**config.mk**
```make
export PLATFORM = ihp-sg13g2
export DESIGN_NAME = pulse_stretch_amisha
export DESIGN_NICKNAME = d
export VERILOG_FILES = /design/src/rtl/pulse_stretch_amisha.sv
export SDC_FILE = /design/constraint.sdc
export NUM_CORES = 1
export LEC_CHECK = 0
export ABC_AREA = 0
export BUFFER_PORTS_ARGS = -buffer_cell sg13g2_buf_2
export CORE_ASPECT_RATIO = 1.4
export CORE_MARGIN = 22
export CORE_UTILIZATION = 57
export DETAILED_ROUTE_END_ITERATION = 6
export HOLD_SLACK_MARGIN = 0.06
export PLACE_DENSITY = 0.81
export RECOVER_POWER = 50
export REMOVE_ABC_BUFFERS = 1
export SYNTH_ARGS = -nofsm -noshare
export SYNTH_HDL_FRONTEND = slang
export SYNTH_SLANG_ARGS = --single-unit
```
**constraint.sdc**
```tcl
create_clock -name clk_amisha -period 1.6 [get_ports clk_amisha]
set_clock_uncertainty 0.1 [all_clocks]
set_input_delay 0.08 -clock clk_amisha [delete_from_list [all_inputs] [get_ports clk_amisha]]
set_output_delay 0.08 -clock clk_amisha [all_outputs]
set_load 0.01 [all_outputs]
```
**src/rtl/pulse_stretch_amisha.sv**
```systemverilog
// rtl/pulse_stretch_amisha.sv - tick-to-pulse stretcher with retrigger, one-deep request queue and guaranteed low gap
module pulse_stretch_amisha #(
    parameter int LEN_W   = 8,
    parameter int GAP_CYC = 2
) (
    input  logic              clk_amisha,
    input  logic              reset_amisha,
    input  logic              tick_amisha,
    input  logic [LEN_W-1:0]  len_amisha,
    input  logic              retrig_en_amisha,
    output logic              level_amisha,
    output logic              busy_amisha,
    output logic              overrun_amisha,
    output logic [15:0]       pulse_cnt_amisha
);

    typedef enum logic [1:0] {
        ST_IDLE = 2'd0,
        ST_HIGH = 2'd1,
        ST_GAP  = 2'd2
    } state_t;

    localparam logic [7:0]       GAP_LOAD = 8'(GAP_CYC);
    localparam logic [LEN_W-1:0] LEN_ONE  = LEN_W'(1);

    state_t             state_q, state_d;
    logic [LEN_W-1:0]   hi_cnt_q, hi_cnt_d;
    logic [7:0]         gap_cnt_q, gap_cnt_d;
    logic               pend_q, pend_d;
    logic [LEN_W-1:0]   pend_len_q, pend_len_d;
    logic               armed_q;
    logic               overrun_d;
    logic               start;
    logic               tick_ok;
    logic [LEN_W-1:0]   eff_len;

    // The first edge after reset release only arms the block; ticks there are ignored.
    assign tick_ok = tick_amisha & armed_q;
    assign eff_len = (len_amisha == '0) ? LEN_ONE : len_amisha;

    always_ff @(posedge clk_amisha or negedge reset_amisha) begin
        if (!reset_amisha) begin
            state_q          <= ST_IDLE;
            hi_cnt_q         <= '0;
            gap_cnt_q        <= '0;
            pend_q           <= 1'b0;
            pend_len_q       <= '0;
            armed_q          <= 1'b0;
            level_amisha     <= 1'b0;
            busy_amisha      <= 1'b0;
            overrun_amisha   <= 1'b0;
            pulse_cnt_amisha <= '0;
        end else begin
            state_q          <= state_d;
            hi_cnt_q         <= hi_cnt_d;
            gap_cnt_q        <= gap_cnt_d;
            pend_q           <= pend_d;
            pend_len_q       <= pend_len_d;
            armed_q          <= 1'b1;
            level_amisha     <= (state_d == ST_HIGH);
            busy_amisha      <= (state_d != ST_IDLE) || pend_d;
            overrun_amisha   <= overrun_d;
            pulse_cnt_amisha <= pulse_cnt_amisha + 16'(start);
        end
    end

    always_comb begin
        state_d    = state_q;
        hi_cnt_d   = hi_cnt_q;
        gap_cnt_d  = gap_cnt_q;
        pend_d     = pend_q;
        pend_len_d = pend_len_q;
        overrun_d  = 1'b0;
        start      = 1'b0;
        case (state_q)
            ST_IDLE: begin
                if (tick_ok) begin
                    state_d  = ST_HIGH;
                    hi_cnt_d = eff_len;
                    start    = 1'b1;
                end
            end
            ST_HIGH: begin
                if (tick_ok && retrig_en_amisha) begin
                    hi_cnt_d = eff_len;
                end else begin
                    if (tick_ok) begin
                        if (!pend_q) begin
                            pend_d     = 1'b1;
                            pend_len_d = eff_len;
                        end else begin
                            overrun_d = 1'b1;
                        end
                    end
                    if (hi_cnt_q <= LEN_ONE) begin
                        state_d   = ST_GAP;
                        gap_cnt_d = GAP_LOAD;
                    end else begin
                        hi_cnt_d = hi_cnt_q - LEN_ONE;
                    end
                end
            end
            ST_GAP: begin
                if (gap_cnt_q <= 8'd1) begin
                    // Last gap cycle: a queued request launches; a fresh tick either
                    // starts directly or takes over the queue slot.
                    if (pend_q) begin
                        state_d  = ST_HIGH;
                        hi_cnt_d = pend_len_q;
                        start    = 1'b1;
                        if (tick_ok) begin
                            pend_len_d = eff_len;
                        end else begin
                            pend_d = 1'b0;
                        end
                    end else if (tick_ok) begin
                        state_d  = ST_HIGH;
                        hi_cnt_d = eff_len;
                        start    = 1'b1;
                    end else begin
                        state_d = ST_IDLE;
                    end
                end else begin
                    gap_cnt_d = gap_cnt_q - 8'd1;
                    if (tick_ok) begin
                        if (!pend_q) begin
                            pend_d     = 1'b1;
                            pend_len_d = eff_len;
                        end else begin
                            overrun_d = 1'b1;
                        end
                    end
                end
            end
            default: begin
                state_d = ST_IDLE;
            end
        endcase
    end

endmodule

```
**ihp-sg13g2_excerpts/config.mk**
```make
# Excerpt of ihp-sg13g2/config.mk
# The design's config.mk overrides what is set with ?=.
export DONT_USE_CELLS += \
sg13g2_lgcp_1 \
sg13g2_sighold \
sg13g2_slgcp_1 \
sg13g2_dfrbp_2
export IO_PLACER_V ?= Metal2
export IO_PLACER_H ?= Metal3
export CORE_MARGIN ?= 17.5
export PLACE_DENSITY ?= 0.65
export MIN_ROUTING_LAYER    ?= Metal2
export MAX_ROUTING_LAYER    ?= Metal5
```
**ihp-sg13g2_excerpts/tech.lef**
```lef
# Excerpt of ihp-sg13g2/lef/sg13g2_tech.lef
LAYER Metal2
  TYPE ROUTING ;
  DIRECTION VERTICAL ;
  PITCH 0.48 ;
  WIDTH 0.20 ;
END Metal2
LAYER Metal3
  TYPE ROUTING ;
  DIRECTION HORIZONTAL ;
  PITCH 0.42 ;
  WIDTH 0.20 ;
END Metal3
LAYER Metal4
  TYPE ROUTING ;
  DIRECTION VERTICAL ;
  PITCH 0.48 ;
  WIDTH 0.20 ;
END Metal4
LAYER Metal5
  TYPE ROUTING ;
  DIRECTION HORIZONTAL ;
  PITCH 0.42 ;
  WIDTH 0.20 ;
END Metal5
# Excerpt of ihp-sg13g2/lef/sg13g2_stdcell.lef
SITE CoreSite
  CLASS CORE ;
  SIZE 0.48 BY 3.78 ;
END CoreSite
```
**ihp-sg13g2_excerpts/setRC.tcl**
```tcl
# Excerpt of ihp-sg13g2/setRC.tcl
# kohm/um and pF/um, for estimates until the routed wires are extracted.
set_layer_rc -layer Metal2 -resistance 2.53519E-03 -capacitance 1.69121E-04
set_layer_rc -layer Metal3 -resistance 1.54329E-03 -capacitance 1.82832E-04
set_layer_rc -layer Metal4 -resistance 6.31424E-04 -capacitance 1.66454E-04
set_layer_rc -layer Metal5 -resistance 6.84051E-04 -capacitance 8.57431E-05
set_wire_rc -signal -resistance 2.07259E-03 -capacitance 1.73072E-04
set_wire_rc -clock -resistance 2.48603E-03 -capacitance 1.44812E-04
```
**ihp-sg13g2_excerpts/cells.lib**
```liberty
/* Parts of the Liberty data used for synthesis and timing (excerpt, values as in the source). It
   holds, for a selection of cell families, the type with the most total area after synthesis of run
   1. Some cells of the worst setup path after layout of run 1 are included. Delay tables are given
   for some arcs of that path, cut to the rows and columns near its slews and loads. Where several
   tables fit an arc's edges, the slowest sets its delay; tables that set no delay on this path are
   left out. Other cells, attributes and tables are omitted. */
/* ihp-sg13g2/lib/sg13g2_stdcell_typ_1p20V_25C.lib */
library (sg13g2_stdcell_typ_1p20V_25C) {
  delay_model : table_lookup;
  capacitive_load_unit (1,pf);
  leakage_power_unit : "1pW";
  time_unit : "1ns";
  voltage_unit : "1V";
  nom_temperature : 25;
  nom_voltage : 1.2;
  operating_conditions (sg13g2_stdcell_typ_1p20V_25C) {
    process : 1;
    temperature : 25;
    voltage : 1.2;
  }
  lu_table_template (TIMING_DELAY_7x7ds1) {
    variable_1 : input_net_transition;
    variable_2 : total_output_net_capacitance;
  }
  cell (sg13g2_a221oi_1) {
    area : 14.5152;
    pin (Y) {
      direction : "output";
      function : "!((A1*A2)+(B1*B2)+C1)";
      timing () {
        related_pin : "A2";
        timing_sense : negative_unate;
        timing_type : combinational;
        when : "(A1 * B1 * !B2 * !C1)";
        cell_rise (TIMING_DELAY_7x7ds1) {
          index_1 ("0.0966, 0.174");
          index_2 ("0.001, 0.0234");
          values ( \
            "0.148888, 0.349803", \
            "0.16945, 0.373222" \
          );
        }
      }
    }
    pin (A1) {
      direction : "input";
      capacitance : 0.00296655;
    }
    pin (A2) {
      direction : "input";
      capacitance : 0.00300247;
    }
    pin (B1) {
      direction : "input";
      capacitance : 0.00292453;
    }
    pin (B2) {
      direction : "input";
      capacitance : 0.00302059;
    }
    pin (C1) {
      direction : "input";
      capacitance : 0.0028559;
    }
  }
  cell (sg13g2_buf_1) {
    area : 7.2576;
    pin (X) {
      direction : "output";
      function : "A";
      timing () {
        related_pin : "A";
        timing_sense : positive_unate;
        timing_type : combinational;
        cell_rise (TIMING_DELAY_7x7ds1) {
          index_1 ("0.0186, 0.0966, 0.174");
          index_2 ("0.0234, 0.039, 0.0648, 0.108");
          values ( \
            "0.115315, 0.158891, 0.230819, 0.350969", \
            "0.149228, 0.192875, 0.26469, 0.385024", \
            "0.170779, 0.214343, 0.286279, 0.406452" \
          );
        }
      }
    }
    pin (A) {
      direction : "input";
      capacitance : 0.00226339;
    }
  }
  cell (sg13g2_dfrbpq_1) {
    area : 48.9888;
    cell_leakage_power : 510.516;
    pin (Q) {
      direction : "output";
      function : "IQ";
      timing () {
        related_pin : "CLK";
        timing_sense : non_unate;
        timing_type : rising_edge;
        cell_fall (TIMING_DELAY_7x7ds1) {
          index_1 ("0.0186, 0.0966");
          index_2 ("0.001, 0.0234");
          values ( \
            "0.154285, 0.209118", \
            "0.191894, 0.246853" \
          );
        }
      }
    }
    pin (CLK) {
      direction : "input";
      capacitance : 0.00276968;
    }
    pin (D) {
      direction : "input";
      capacitance : 0.00141962;
    }
    pin (RESET_B) {
      direction : "input";
      capacitance : 0.00508666;
    }
    ff (IQ,IQN) {
      clear : "RESET_B'";
      clocked_on : "CLK";
      next_state : "D";
    }
  }
  cell (sg13g2_mux2_1) {
    area : 18.144;
    cell_leakage_power : 246.339;
    pin (X) {
      direction : "output";
      function : "(!S*A0)+(S*A1)";
      timing () {
        related_pin : "S";
        timing_sense : negative_unate;
        timing_type : combinational;
        when : "(A0 * !A1)";
        cell_fall (TIMING_DELAY_7x7ds1) {
          index_1 ("0.174, 0.3294");
          index_2 ("0.001, 0.0234");
          values ( \
            "0.193266, 0.259153", \
            "0.223782, 0.289763" \
          );
        }
      }
    }
    pin (A0) {
      direction : "input";
      capacitance : 0.00278055;
    }
    pin (A1) {
      direction : "input";
      capacitance : 0.00288461;
    }
    pin (S) {
      direction : "input";
      capacitance : 0.00505031;
    }
  }
  cell (sg13g2_nand3_1) {
    area : 9.072;
    cell_leakage_power : 87.1848;
    pin (Y) {
      direction : "output";
      function : "!(A*B*C)";
      timing () {
        related_pin : "C";
        timing_sense : negative_unate;
        timing_type : combinational;
        cell_fall (TIMING_DELAY_7x7ds1) {
          index_1 ("0.174, 0.3294");
          index_2 ("0.001, 0.0234");
          values ( \
            "0.099889, 0.250183", \
            "0.123249, 0.295429" \
          );
        }
      }
    }
    pin (A) {
      direction : "input";
      capacitance : 0.00287977;
    }
    pin (B) {
      direction : "input";
      capacitance : 0.00300949;
    }
    pin (C) {
      direction : "input";
      capacitance : 0.00297917;
    }
  }
  cell (sg13g2_nor3_1) {
    area : 9.072;
    pin (Y) {
      direction : "output";
      function : "!(A+B+C)";
      timing () {
        related_pin : "A";
        timing_sense : negative_unate;
        timing_type : combinational;
        cell_rise (TIMING_DELAY_7x7ds1) {
          index_1 ("0.0186, 0.0966, 0.174");
          index_2 ("0.001, 0.0234");
          values ( \
            "0.0767666, 0.275602", \
            "0.10234, 0.302984", \
            "0.117871, 0.324683" \
          );
        }
      }
    }
    pin (A) {
      direction : "input";
      capacitance : 0.00301098;
    }
    pin (B) {
      direction : "input";
      capacitance : 0.00302226;
    }
    pin (C) {
      direction : "input";
      capacitance : 0.00289876;
    }
  }
  cell (sg13g2_o21ai_1) {
    area : 9.072;
    cell_leakage_power : 126.64;
    pin (Y) {
      direction : "output";
      function : "!((A1+A2)*B1)";
    }
    pin (A1) {
      direction : "input";
      capacitance : 0.00337155;
    }
    pin (A2) {
      direction : "input";
      capacitance : 0.0033406;
    }
    pin (B1) {
      direction : "input";
      capacitance : 0.00320963;
    }
  }
  cell (sg13g2_xnor2_1) {
    area : 14.5152;
    cell_leakage_power : 194.767;
    pin (Y) {
      direction : "output";
      function : "!(A^B)";
    }
    pin (A) {
      direction : "input";
      capacitance : 0.00562179;
    }
    pin (B) {
      direction : "input";
      capacitance : 0.00508831;
    }
  }
}
```
# After elaboration in Yosys (flattened, before gate mapping)
# Cells that the tools add are included.
[word_totals] register_bits=47 out_inout_bits=19 elab_cells=75
[classes] addsub=3 order_cmp=2 n_eq_ne=10 mux=39 bitwise_logic=1 n_reduce_logical=10
[op_table] op="8-bit 2-to-1 mux" n=15
[op_table] op="8-bit one-hot mux with 2 select lines" n=2
[op_table] op="8-bit one-hot mux with 3 select lines" n=1
[op_table] op="16-bit by 1-bit adder with 16-bit output" n=1
[op_table] op="8-bit by 1-bit <= comparator with 1-bit output, second input constant" n=2
[op_table] op="8-bit by 1-bit subtractor with 8-bit output, second input constant" n=2
[op_table] op="1-bit 2-to-1 mux" n=13
[op_table] op="3-bit != test, second input constant" n=3
[op_table] op="8-bit logical NOT" n=1
[op_table] op="2-bit 2-to-1 mux" n=4
[op_table] op="2-bit != test, second input constant" n=4
[op_table] op="4-bit AND reduction" n=2
[op_table] op="1-bit one-hot mux with 2 select lines" n=3
[op_table] op="2-bit one-hot mux with 3 select lines" n=1
[op_table] op="2-bit by 1-bit equality test with 1-bit output, second input constant" n=2
[op_table] op="2-bit nonzero test" n=2
[op_table] op="3-bit AND reduction" n=1
[op_table] op="3-bit nonzero test" n=1
[op_table] op="2-bit equality test, second input constant" n=1
[op_table] op="2-bit logical NOT" n=1
[op_table] op="1-bit bitwise AND" n=1
[op_table] op="1-bit logical AND" n=1
[op_table] op="1-bit logical OR" n=1

# Logic depth before layout (Yosys ltp)
# Gate-level depths: netlist of run 1.
[logic_depth] ltp_word=7 mapped_depth=8 mapped_depth_nobuf=5

# Worst setup path after synthesis of run 1
# Ideal clock, no wire load.
[synth_path] path_kind="reg-to-reg" from="register gap_cnt_q[2]" to="register pulse_cnt_amisha[4]" setup_time_ns=0.124 t_arrival_ns=1.081 required_time_ns=1.376 slack_ns=0.295 stages_incl_launch_ff=7 path_buffers=1 cell_sequence="dfrbpq_1 -> nor4_2 -> nand3_1 -> o21ai_1 -> buf_8 -> nand3_1 -> xnor2_1"
[synth_between] elab_chain_len=4
[synth_lines] item="from (decl)" line_no="28" text="logic [7:0] gap_cnt_q, gap_cnt_d;"
[synth_lines] item="from (signal assigned)" line_no="56" text="gap_cnt_q <= gap_cnt_d;"
[synth_lines] item="8-bit by 1-bit <= comparator with 1-bit output" line_no="104" text="if (gap_cnt_q <= 8'd1) begin"
[synth_lines] item="1-bit 2-to-1 mux" line_no="104"
[synth_lines] item="1-bit one-hot mux with 2 select lines" line_no="75" text="case (state_q)"
[synth_lines] item="16-bit by 1-bit adder with 16-bit output" line_no="63" text="pulse_cnt_amisha <= pulse_cnt_amisha + 16'(start);"
[synth_lines] item="to (signal assigned)" line_no="63"
[synth_lines] item="to (decl)" line_no="14" text="output logic [15:0] pulse_cnt_amisha"
# Every way passes these cells.
# A chain may end at the register's enable or synchronous reset.

# Final worst setup path of run 1
[layout_path] from="register gap_cnt_q[6]" to="register pend_len_q[6]"
[layout_between] elab_chain_len=3 word_cells_on_any_way=6
[layout_lines] item="8-bit by 1-bit <= comparator with 1-bit output (*)" line_no="104"
[layout_lines] item="3-bit != test (no source line) or 8-bit 2-to-1 mux (tied branches)"
[layout_lines] item="4-bit AND reduction (no source line) or 8-bit one-hot mux with 2 select lines (tied branches)"
[layout_lines] item="to (signal assigned)" line_no="58" text="pend_len_q <= pend_len_d;"
[layout_lines] item="to (decl)" line_no="30" text="logic [LEN_W-1:0] pend_len_q, pend_len_d;"
# Mark *: on every way between the ends. The rest lies on a longest branch, timed or not.

# The excerpt's cells in the synthesized netlist of run 1
[synth_cell_usage] cell_type="dfrbpq_1" n=46 total_area_um2=2253.5
[synth_cell_usage] cell_type="o21ai_1" n=25 total_area_um2=226.8
[synth_cell_usage] cell_type="xnor2_1" n=13 total_area_um2=188.7
[synth_cell_usage] cell_type="mux2_1" n=8 total_area_um2=145.2
[synth_cell_usage] cell_type="nand3_1" n=15 total_area_um2=136.1
[synth_cell_usage] cell_type="a221oi_1" n=9 total_area_um2=130.6
[synth_cell_usage] cell_type="nor3_1" n=8 total_area_um2=72.6
[synth_cell_usage] cell_type="buf_1" n=5 total_area_um2=36.3
[synth_cell_usage] cell_type="other types (22)" n=102 total_area_um2=1032.3
[synth_cell_usage] cell_type="total" n=231 total_area_um2=4222.0

# Worst setup path after layout of run 1, arc by arc
# Loads are pin plus wire capacitance. Wire resistance can move a delay away from a plain table lookup.
[layout_launch] path_kind="reg-to-reg" launch_clk_at_ns=0.2279
[layout_arcs] cell_type="dfrbpq_1" arc="CLK to Q" edges="rise to fall" wire_delay_in_ns=0.0000 input_transition_ns=0.0494 load_cap_pF=0.0214 arc_delay_ns=0.2191
[layout_arcs] cell_type="nor3_1" arc="A to Y" edges="fall to rise" wire_delay_in_ns=0.0001 input_transition_ns=0.0732 load_cap_pF=0.0153 arc_delay_ns=0.2226
[layout_arcs] cell_type="nand3_1" arc="C to Y" edges="rise to fall" wire_delay_in_ns=0.0002 input_transition_ns=0.2228 load_cap_pF=0.0118 arc_delay_ns=0.1830
[layout_arcs] cell_type="a221oi_1" arc="A2 to Y" edges="fall to rise" wire_delay_in_ns=0.0002 input_transition_ns=0.1391 load_cap_pF=0.0076 arc_delay_ns=0.2198
[layout_arcs] cell_type="buf_1" arc="A to X" edges="rise to rise" wire_delay_in_ns=0.0001 input_transition_ns=0.1618 load_cap_pF=0.0532 arc_delay_ns=0.2498
[layout_arcs] cell_type="mux2_1" arc="S to X" edges="rise to fall" wire_delay_in_ns=0.0008 input_transition_ns=0.2215 load_cap_pF=0.0042 arc_delay_ns=0.2119
[layout_path_end] t_arrival_ns=1.5353 required_time_ns=1.6077 slack_ns=0.0723

==> impl_metrics.ini, run 1 <==
[run_status]
run_status = completed

[timing]
final-hold-violation-count = 0
grt_setup_unrepaired = false
slew_viol_final = 0
tightestPinTransition_ps = 240
fmax_ghz = 0.655
hold_slack_ps = 181
totalNegativeSetupSlack_ps = 0
maxSlewHeadroom = 0.904
fanout_violations = 0
timing.final.crit_share = 0.955
tmin_final_ps = 1530
setup-violations-final = 0

[setup_path]
setup.worst_path.start_class = flip-flop
path_delay_family = simple AND/OR/NAND/NOR gates
worstSetupEndpointType = flip-flop
r2r_setup_slack_ps = 70
critical_path.slowest_cell = sg13g2_buf_1
worstSetupPathType = reg2reg
cp_cell_sequence = nor3_1 -> nand3_1 -> a221oi_1 -> buf_1 -> mux2_1
worst_ep_arrival_time_ps = 1540
crit_required_ps = 1610
worstPathMaxFanout = 8
slowest_delay_ps = 250
crit_buf_inv = 1

[synthesis]
yosysTopAreaCell = sg13g2_dfrbpq_1
yosys.area_share.simple = 0.211
synth_largest_type_area_fraction = 0.534
netlist_instances = 231
yosys-mux-area-fraction = 0.0344
synth_comb_area_leader = simple AND/OR/NAND/NOR gates
synth.cell_area_um2 = 4220
synth.yosys.seq_area_share = 0.534
synth.top_cells.by_area = sg13g2_dfrbpq_1 (53%), sg13g2_o21ai_1 (5.4%), sg13g2_xnor2_1 (4.5%), sg13g2_mux2_1 (3.4%), sg13g2_nand3_1 (3.2%)
synth_common_cells = sg13g2_dfrbpq_1 (46), sg13g2_o21ai_1 (25), sg13g2_nand3_1 (15)
synth_area_per_cell_um2 = 18.3
postSynth.topFlopCell = sg13g2_dfrbpq_1
synth_xor_area_frac = 0.0619
synth.ff_latch_count = 46
post-synth-top-count-cell = sg13g2_dfrbpq_1
synth_compound_gate_area_share = 0.119
synth-warning-count = 1
synth_cell_types = 30

[placement]
finalWeightedCongestion = 0.509
io_buffers = 30
hpwlAfterDp_um = 5770

[die]
die_height_um = 146
effective_utilization_at_floorplan = 0.593
die_width_um = 117
row_count = 26
tapcell.inserted = 0
total_die_area_um2 = 17000
floorplan.io_pins = 31
placeableCoreArea_um2 = 7120

[cells_and_area]
area.growth.synth_to_final_pct = 15.5
layout.core_utilization = 0.685
layout.filler_cells = 340
diodes = 0
layout-drive-gt1-share = 0.0828
finish.net_count = 314

[clock_network]
clock_tree_from_tritoncts = done
cts.root.buffer_cell = sg13g2_buf_4
number_of_cts_inserted_buffers = 9
cts.sinks = 46
postCtsResizedCells = 0
worstSkewPairLatency_ps = 230
clk_pin_slew_ps = 50
htree_num_levels = 3
clockBufferDepth = 2

[drt]
drt_pass_1_iters = 4
route.vias.total = 1985
route.detailed.wl_per_inst_um = 24.4
drt-total-wl_um = 7370
postRouteAntennaNets = 0
drtIter0Drc = 143
vias_per_cell = 6.57
drc_errors = 0

[flow_run]
max_cap_violations = 0

[global_routing]
globalRouteTotalUtil = 0.0644
grt_pass1_vias = 1972
grt_overflow = 0
first_pass_grt_wire_length_um = 12300
grt_max_degree = 9
antenna_found_initial = 0

[pwr]
vdd_ir_drop_max_mv = 5.36
power.density_cell_area_nw_per_um2 = 730
reported_leakage_power_nw = 167

[min_path]
worst_min_path_class = reg2reg
## power by group
group / switching [mW] / total (mW) / internal [mW]
clock network: 0.236 / 0.446 / 0.210
logic: 0.552 / 0.961 / 0.408
registers: 0.183 / 2.15 / 1.97
## metal layers
metal | wire length, um | vias to the layer above | share of wire | track usage
Metal1 | - | 1018 | - | -
Metal5 | 13 | - | 0.0018 | 0
Metal4 | 406 | 2 | 0.055 | 0.00195
Metal2 | 4020 | 901 | 0.55 | 0.178
Metal3 | 2930 | 64 | 0.40 | 0.0889
## path summary, 6_finish.rpt
check                                           from              endpoint  cells after the start
min in group asynchronous               reset_amisha         pend_len_q[2]                      2
worst min-delay path            pulse_cnt_amisha[15]  pulse_cnt_amisha[15]                      1
worst max register to register          gap_cnt_q[6]         pend_len_q[6]                      5
max in group asynchronous               reset_amisha           busy_amisha                      4
worst min register to register  pulse_cnt_amisha[15]  pulse_cnt_amisha[15]                      1
worst max-delay path                    gap_cnt_q[6]         pend_len_q[6]                      5
## registers in the layout, indices dropped and copies added, names as in the netlist
| register | count |
|---|---|
| overrun_amisha | 1 |
| busy_amisha | 1 |
| armed_q | 1 |
| gap_cnt_q | 8 |
| pend_len_q | 8 |
| hi_cnt_q | 8 |
| state_q | 1 |
| level_amisha | 1 |
| pulse_cnt_amisha | 16 |
| pend_q | 1 |
## stage by stage
stage                     setup WS (ps)  std cells  instance area, um^2  power (mW)
after detailed placement           86.6        278                 4570        3.11
final                              72.3        302                 4880        3.56
after floorplan                    74.1        220                 4090        2.75
after global placement              187        278                 4570        3.08
after global routing               2.14        302                 4880        3.76
after CTS                          69.2        301                 4900        3.58
## cell type report
| type | count | area [um^2] | area share |
|---|---|---|---|
| tie | 1 | 7.26 | 0.00149 |
| multi-input combinational | 168 | 1800 | 0.369 |
| sequential | 46 | 2250 | 0.462 |
| inverter | 5 | 27.2 | 0.00558 |
| clock inverter | 2 | 10.9 | 0.00223 |
| clock buffer | 9 | 131 | 0.0268 |
| timing repair buffer | 71 | 648 | 0.133 |
## kinds of logic (layout without fill, tap and decap cells)
| family | after synthesis | in the layout |
|---|---|---|
| buffers and inverters | 16 | 87 |
| flip-flops | 46 | 46 |
| XOR/XNOR | 18 | 18 |
| AO/OA/AOI/OAI | 49 | 49 |
| multiplexers | 8 | 8 |
| other | 1 | 1 |
| AND/OR/NAND/NOR | 93 | 93 |
## worst register-to-register path: stages, from the launching register on
cell	delay, ps
sg13g2_dfrbpq_1	220
sg13g2_nor3_1	220
sg13g2_nand3_1	180
sg13g2_a221oi_1	220
sg13g2_buf_1	250
sg13g2_mux2_1	210
## layout by cell type (no fill, tap or decap), types with 9 or more instances in the layout
master                count
sg13g2_a21oi_1           11
sg13g2_a221oi_1           9
sg13g2_and2_1            11
sg13g2_buf_1             46
sg13g2_buf_2             13
sg13g2_buf_4              9
sg13g2_dfrbpq_1          46
sg13g2_dlygate4sd3_1     12
sg13g2_nand2_1           12
sg13g2_nand3_1           15
sg13g2_nor2_1            14
sg13g2_o21ai_1           25
sg13g2_xnor2_1           13
## timing repair
action | in CTS | in global routing
setup buffers | 0 | 1
hold buffers | 12 | 0
setup endpoints to repair | 0 | 7
endpoints found under the hold margin | 18 | 0
Power figures use the tool's default switching activity.
==> inputs of run 2 (changes only) <==
CTS_BUF_LIST = sg13g2_buf_8 sg13g2_buf_16   (was not set)
==> run 2 against run 1 <==
  * Flip-flop and latch count unchanged
  * Non-clock buffer count decreased by 3
  * Global-route usage grew 0.066 points
  * Die area stayed put
  * Largest cell class unchanged
  * Sequential share of layout area down 0.31 points
  * Critical path depth stayed put
  * First-iteration DRC count fell by 16%
  * Cell area is 0.67% higher
  * Register-to-register slack barely moved
==> impl_metrics.ini, run 2 (synthesis gave the netlist of run 1 again) <==
[drt]
drc_errors = 0
postRouteAntennaNets = 0
vias_per_cell = 6.57
route.vias.total = 1965
drt-total-wl_um = 7410
route.detailed.wl_per_inst_um = 24.8
drtIter0Drc = 120
drt_pass_1_iters = 4

[global_routing]
grt_max_degree = 9
grt_pass1_vias = 1976
gr-max-usage-layer = Metal2
globalRouteTotalUtil = 0.0650
grt_overflow = 0
grt.metal4_usage = 0
gr-usage-metal3 = 0.0903
first_pass_grt_wire_length_um = 12300
antenna_found_initial = 0
use_metal2 = 0.182

[setup_path]
path_delay_family = simple AND/OR/NAND/NOR gates
cp_cell_sequence = nor3_1 -> nand3_1 -> a221oi_1 -> buf_1 -> mux2_1
worst_r2r_path_depth = 5
slowest_delay_ps = 260
worstPathMaxFanout = 8
worstSetupPathDepth = 5
setup.worst_path.start_class = flip-flop
worstSetupStartpoint = gap_cnt_q[1]
timing.rr.start = gap_cnt_q[1]
worstSetupEndpointType = flip-flop
critical_path.slowest_cell = sg13g2_buf_1
crit_buf_inv = 1
r2r_setup_slack_ps = 80
r2r-end = pend_len_q[0]
worst_ep_arrival_time_ps = 1480
worstSetupPathType = reg2reg
crit_required_ps = 1550
crit_path_end = pend_len_q[0]

[timing]
fmax_ghz = 0.656
maxSlewHeadroom = 0.902
tmin_final_ps = 1520
final-hold-violation-count = 0
timing.final.crit_share = 0.952
grt_setup_unrepaired = false
slew_viol_final = 0
tightestPinTransition_ps = 246
fanout_violations = 0
setup-violations-final = 0
totalNegativeSetupSlack_ps = 0

[run_status]
run_status = completed

[clock_network]
htree_num_levels = 3
cts.sinks = 46
clk_pin_slew_ps = 30
postCtsResizedCells = 0
number_of_cts_inserted_buffers = 9
cts.root.buffer_cell = sg13g2_buf_8
worstSkewPairLatency_ps = 170
clockBufferDepth = 2
clock_tree_from_tritoncts = done

[die]
die_height_um = 146
tapcell.inserted = 0
floorplan.io_pins = 31
effective_utilization_at_floorplan = 0.593
die_width_um = 117
total_die_area_um2 = 17000
row_count = 26
placeableCoreArea_um2 = 7120

[pwr]
share_of_power_burned_in_combinational_logic = 0.251
vdd_ir_drop_max_mv = 5.37
clock_power_share = 0.181
internal_power_mw = 2.80
p_sw_frac = 0.265
power.density_cell_area_nw_per_um2 = 775
seqPwrFrac = 0.568
total_switching_power_mw = 1.01
reported_leakage_power_nw = 165

[cells_and_area]
layout-drive-gt1-share = 0.0836
final_cell_mix = sg13g2_dfrbpq_1 (46), sg13g2_buf_1 (46), sg13g2_o21ai_1 (25), sg13g2_nand3_1 (15), sg13g2_nor2_1 (14)
area.growth.synth_to_final_pct = 16.3
diodes = 0
largest_reg_flops = 16
largest_register = pulse_cnt_amisha
finish.net_count = 311
layout.core_utilization = 0.689

[min_path]
worst_min_path_class = in2reg

[flow_run]
max_cap_violations = 0

[placement]
hpwlAfterDp_um = 5770
io_buffers = 30
finalWeightedCongestion = 0.509
run 2: repair_timing:
| item | CTS | global route |
|---|---|---|
| hold buffers | 9 | 0 |
| setup buffers | 0 | 1 |
| hold endpoints to repair | 10 | 0 |
| endpoints found under the setup margin | 0 | 6 |
run 2: through the flow:
step                      instances  power, mW  hold slack (ps)  setup WS [ps]  instance area (um^2)
after global placement          278       3.08              171            187                  4570
final                           299       3.81             79.2           76.1                  4910
after CTS                       298       3.83             62.8           78.1                  4940
after detailed placement        278       3.11              173           86.6                  4570
after floorplan                 220       2.75             77.0           74.1                  4090
after global routing            299       4.01             77.3           30.4                  4910
run 2: how the worst min path moves through the flow:
stage,from,end,slack [ps],cells after the start
2_1_floorplan,reset_amisha,armed_q,80,0
3_3_place_gp,pulse_cnt_amisha[15],pulse_cnt_amisha[15],170,1
3_5_place_dp,pulse_cnt_amisha[15],pulse_cnt_amisha[15],170,1
4_1_cts,tick_amisha,pend_q,60,3
5_1_grt,tick_amisha,pend_q,80,3
6_report,tick_amisha,pend_q,80,3
run 2: worst min-delay path: stages:
cell	delay, ps
sg13g2_buf_2	70
sg13g2_nand2_1	80
sg13g2_o21ai_1	80
run 2: per-layer routing:
layer   vias to the layer above  wire [um]
Metal1                     1010          -
Metal2                      904       4210
Metal3                       51       2970
Metal4                        0        229
Metal5                        -          0
run 2: cell type report:
type	instances	area [um^2]
sequential	46	2250
inverter	5	27.2
clock buffer	9	212
fill	348	2210
clock inverter	2	10.9
tie	1	7.26
timing repair buffer	68	599
multi-input combinational	168	1800
run 2: power groups by stage:
stage / Sequential, mW / Clock, mW / Combinational, mW
2_1_floorplan: 2.17 / 0 / 0.587
3_3_place_gp: 2.17 / 0 / 0.918
3_5_place_dp: 2.18 / 0 / 0.936
4_1_cts: 2.16 / 0.706 / 0.961
5_1_grt: 2.19 / 0.749 / 1.07
6_report: 2.16 / 0.690 / 0.954
==> inputs of run 3 (changes only) <==
CAP_MARGIN = 30   (was not set)
PLACE_DENSITY = 0.89   (was 0.81)
==> run 3 against run 2 <==
  * Utilization decreased by 0.33 points
  * Sequential share of layout area increased by 0.22 points
  * Die area unchanged
  * Maximum frequency increased by 3.0%
  * Register-to-register slack improved by 50 ps
  * Global-route usage decreased by 0.096 points
  * Clock power increased by 0.7%
  * First-iteration DRC count increased by 35%
  * Combinational power decreased by 2%
  * Via count decreased by 1.3%
  * Cell count decreased by 1.3%
  * Wire length increased by 0.89%
  * Critical path type is now in2reg
  * Largest power group unchanged
  * Highest routed layer unchanged
==> impl_metrics.ini, run 3 (synthesis gave the netlist of run 1 again) <==
[placement]
pre_cts_slack_ps = 90.8
io_buffers = 30
hpwlAfterDp_um = 5730
finalWeightedCongestion = 0.530

[clock_network]
htree_num_levels = 3
cts.root.buffer_cell = sg13g2_buf_8
clock_tree_from_tritoncts = done
clk_pin_slew_ps = 30
number_of_cts_inserted_buffers = 9
worstSkewPairLatency_ps = 170
cts.sinks = 46
clockBufferDepth = 2
cts.repair_timing.setup_buffer_count = 0

[global_routing]
grt_pass1_vias = 1888
grt_overflow = 0
antenna_found_initial = 0
first_pass_grt_wire_length_um = 12100
globalRouteTotalUtil = 0.0641
grt_max_degree = 9

[die]
die_height_um = 146
floorplan.io_pins = 31
row_count = 26
placeableCoreArea_um2 = 7120
total_die_area_um2 = 17000
tapcell.inserted = 0
effective_utilization_at_floorplan = 0.593
die_width_um = 117

[run_status]
run_status = completed

[timing]
maxSlewHeadroom = 0.786
fanout_violations = 0
hold_slack_ps = 81.4
timing.final.crit_share = 0.925
final-hold-violation-count = 0
grt_setup_unrepaired = false
timing.final.ws_setup_ps = 120
fmax_ghz = 0.676
setup-violations-final = 0
tightestPinTransition_ps = 537
slew_viol_final = 0
tmin_final_ps = 1480
totalNegativeSetupSlack_ps = 0

[drt]
drc_errors = 0
route.vias.total = 1940
postRouteAntennaNets = 0
route.detailed.wl_per_inst_um = 25.4
drt-total-wl_um = 7480
vias_per_cell = 6.58
drtIter0Drc = 162
drt_pass_1_iters = 4

[cells_and_area]
diodes = 0
largest_reg_flops = 16
layout.filler_cells = 341
finish.net_count = 307
largest_register = pulse_cnt_amisha
final_cell_mix = sg13g2_dfrbpq_1 (46), sg13g2_buf_1 (43), sg13g2_o21ai_1 (25), sg13g2_nand3_1 (15), sg13g2_nor2_1 (14)
most_common_cell_after_layout_fill_and_taps_aside = sg13g2_dfrbpq_1
layout-drive-gt1-share = 0.0847
area.growth.synth_to_final_pct = 15.7

[setup_path]
worstSetupEndpointType = flip-flop
worstSetupPathType = in2reg
worst_ep_arrival_time_ps = 1440
crit_required_ps = 1560
worstPathMaxFanout = 8
setup.worst_path.start_class = primary input

[min_path]
worst_min_path_class = in2reg

[flow_run]
max_cap_violations = 0

[pwr]
vdd_ir_drop_max_mv = 6.17
power.density_cell_area_nw_per_um2 = 779
reported_leakage_power_nw = 169
[run 3: changes by cell type in the layout (fill, tap and decap cells not counted), sizes merged]
| cell | before | now |
|---|---|---|
| buf | 68 | 64 |
[run 3: per-stage QoR]
step | cells | util | instance area [um^2] | power, mW
final | 295 | 0.686 | 4890 | 3.81
after global routing | 295 | 0.686 | 4890 | 3.99
after CTS | 295 | 0.690 | 4910 | 3.82
after detailed placement | 275 | 0.638 | 4540 | 3.10
after global placement | 275 | 0.638 | 4540 | 3.06
after floorplan | 220 | - | 4090 | 2.75
[run 3: repair_timing]
| item | in CTS | in global routing |
|---|---|---|
| endpoints found under the hold margin | 13 | 0 |
| endpoints found under the setup margin | 0 | 12 |
| gates resized for setup | 0 | 3 |
| hold buffers | 9 | 0 |
[run 3: report_power, final]
part | internal [mW] | switching [mW] | total, mW
combinational | 0.394 | 0.540 | 0.934
sequential | 1.98 | 0.199 | 2.18
clock | 0.417 | 0.278 | 0.695
[run 3: layout make-up]
cell class	instances	area (um^2)	share of cell area
Sequential cell	46	2250	0.461
Multi-Input combinational cell	168	1810	0.370
Timing Repair Buffer	64	568	0.116
Clock buffer	9	212	0.0434
Inverter	5	27.2	0.00557
Clock inverter	2	10.9	0.00223
Tie cell	1	7.26	0.00149
[run 3: path summary, 6_finish.rpt]
kind,startpoint,to,slack [ps],cells after the start
setup reg to reg,level_amisha,hi_cnt_q[2],130,5
max in group asynchronous,reset_amisha,pulse_cnt_amisha[0],390,4
setup / recovery,retrig_en_amisha,hi_cnt_q[4],120,7
min in group asynchronous,reset_amisha,pend_len_q[2],480,2
hold reg to reg,pulse_cnt_amisha[15],pulse_cnt_amisha[15],180,1
hold / removal,tick_amisha,pend_q,80,3
[run 3: worst max-delay path, stage by stage]
cell	delay (ps)
sg13g2_dlygate4sd3_1	350
sg13g2_buf_2	90
sg13g2_nand3_1	230
sg13g2_and4_1	250
sg13g2_a21o_1	230
sg13g2_o21ai_1	120
sg13g2_nand2b_1	80
[run 3: layer usage]
metal | GRT usage | vias up | wire length, um
Metal5 | 0 | - | 0
Metal1 | - | 998 | -
Metal2 | 0.175 | 888 | 4030
Metal3 | 0.0918 | 54 | 3160
Metal4 | 0 | 0 | 292
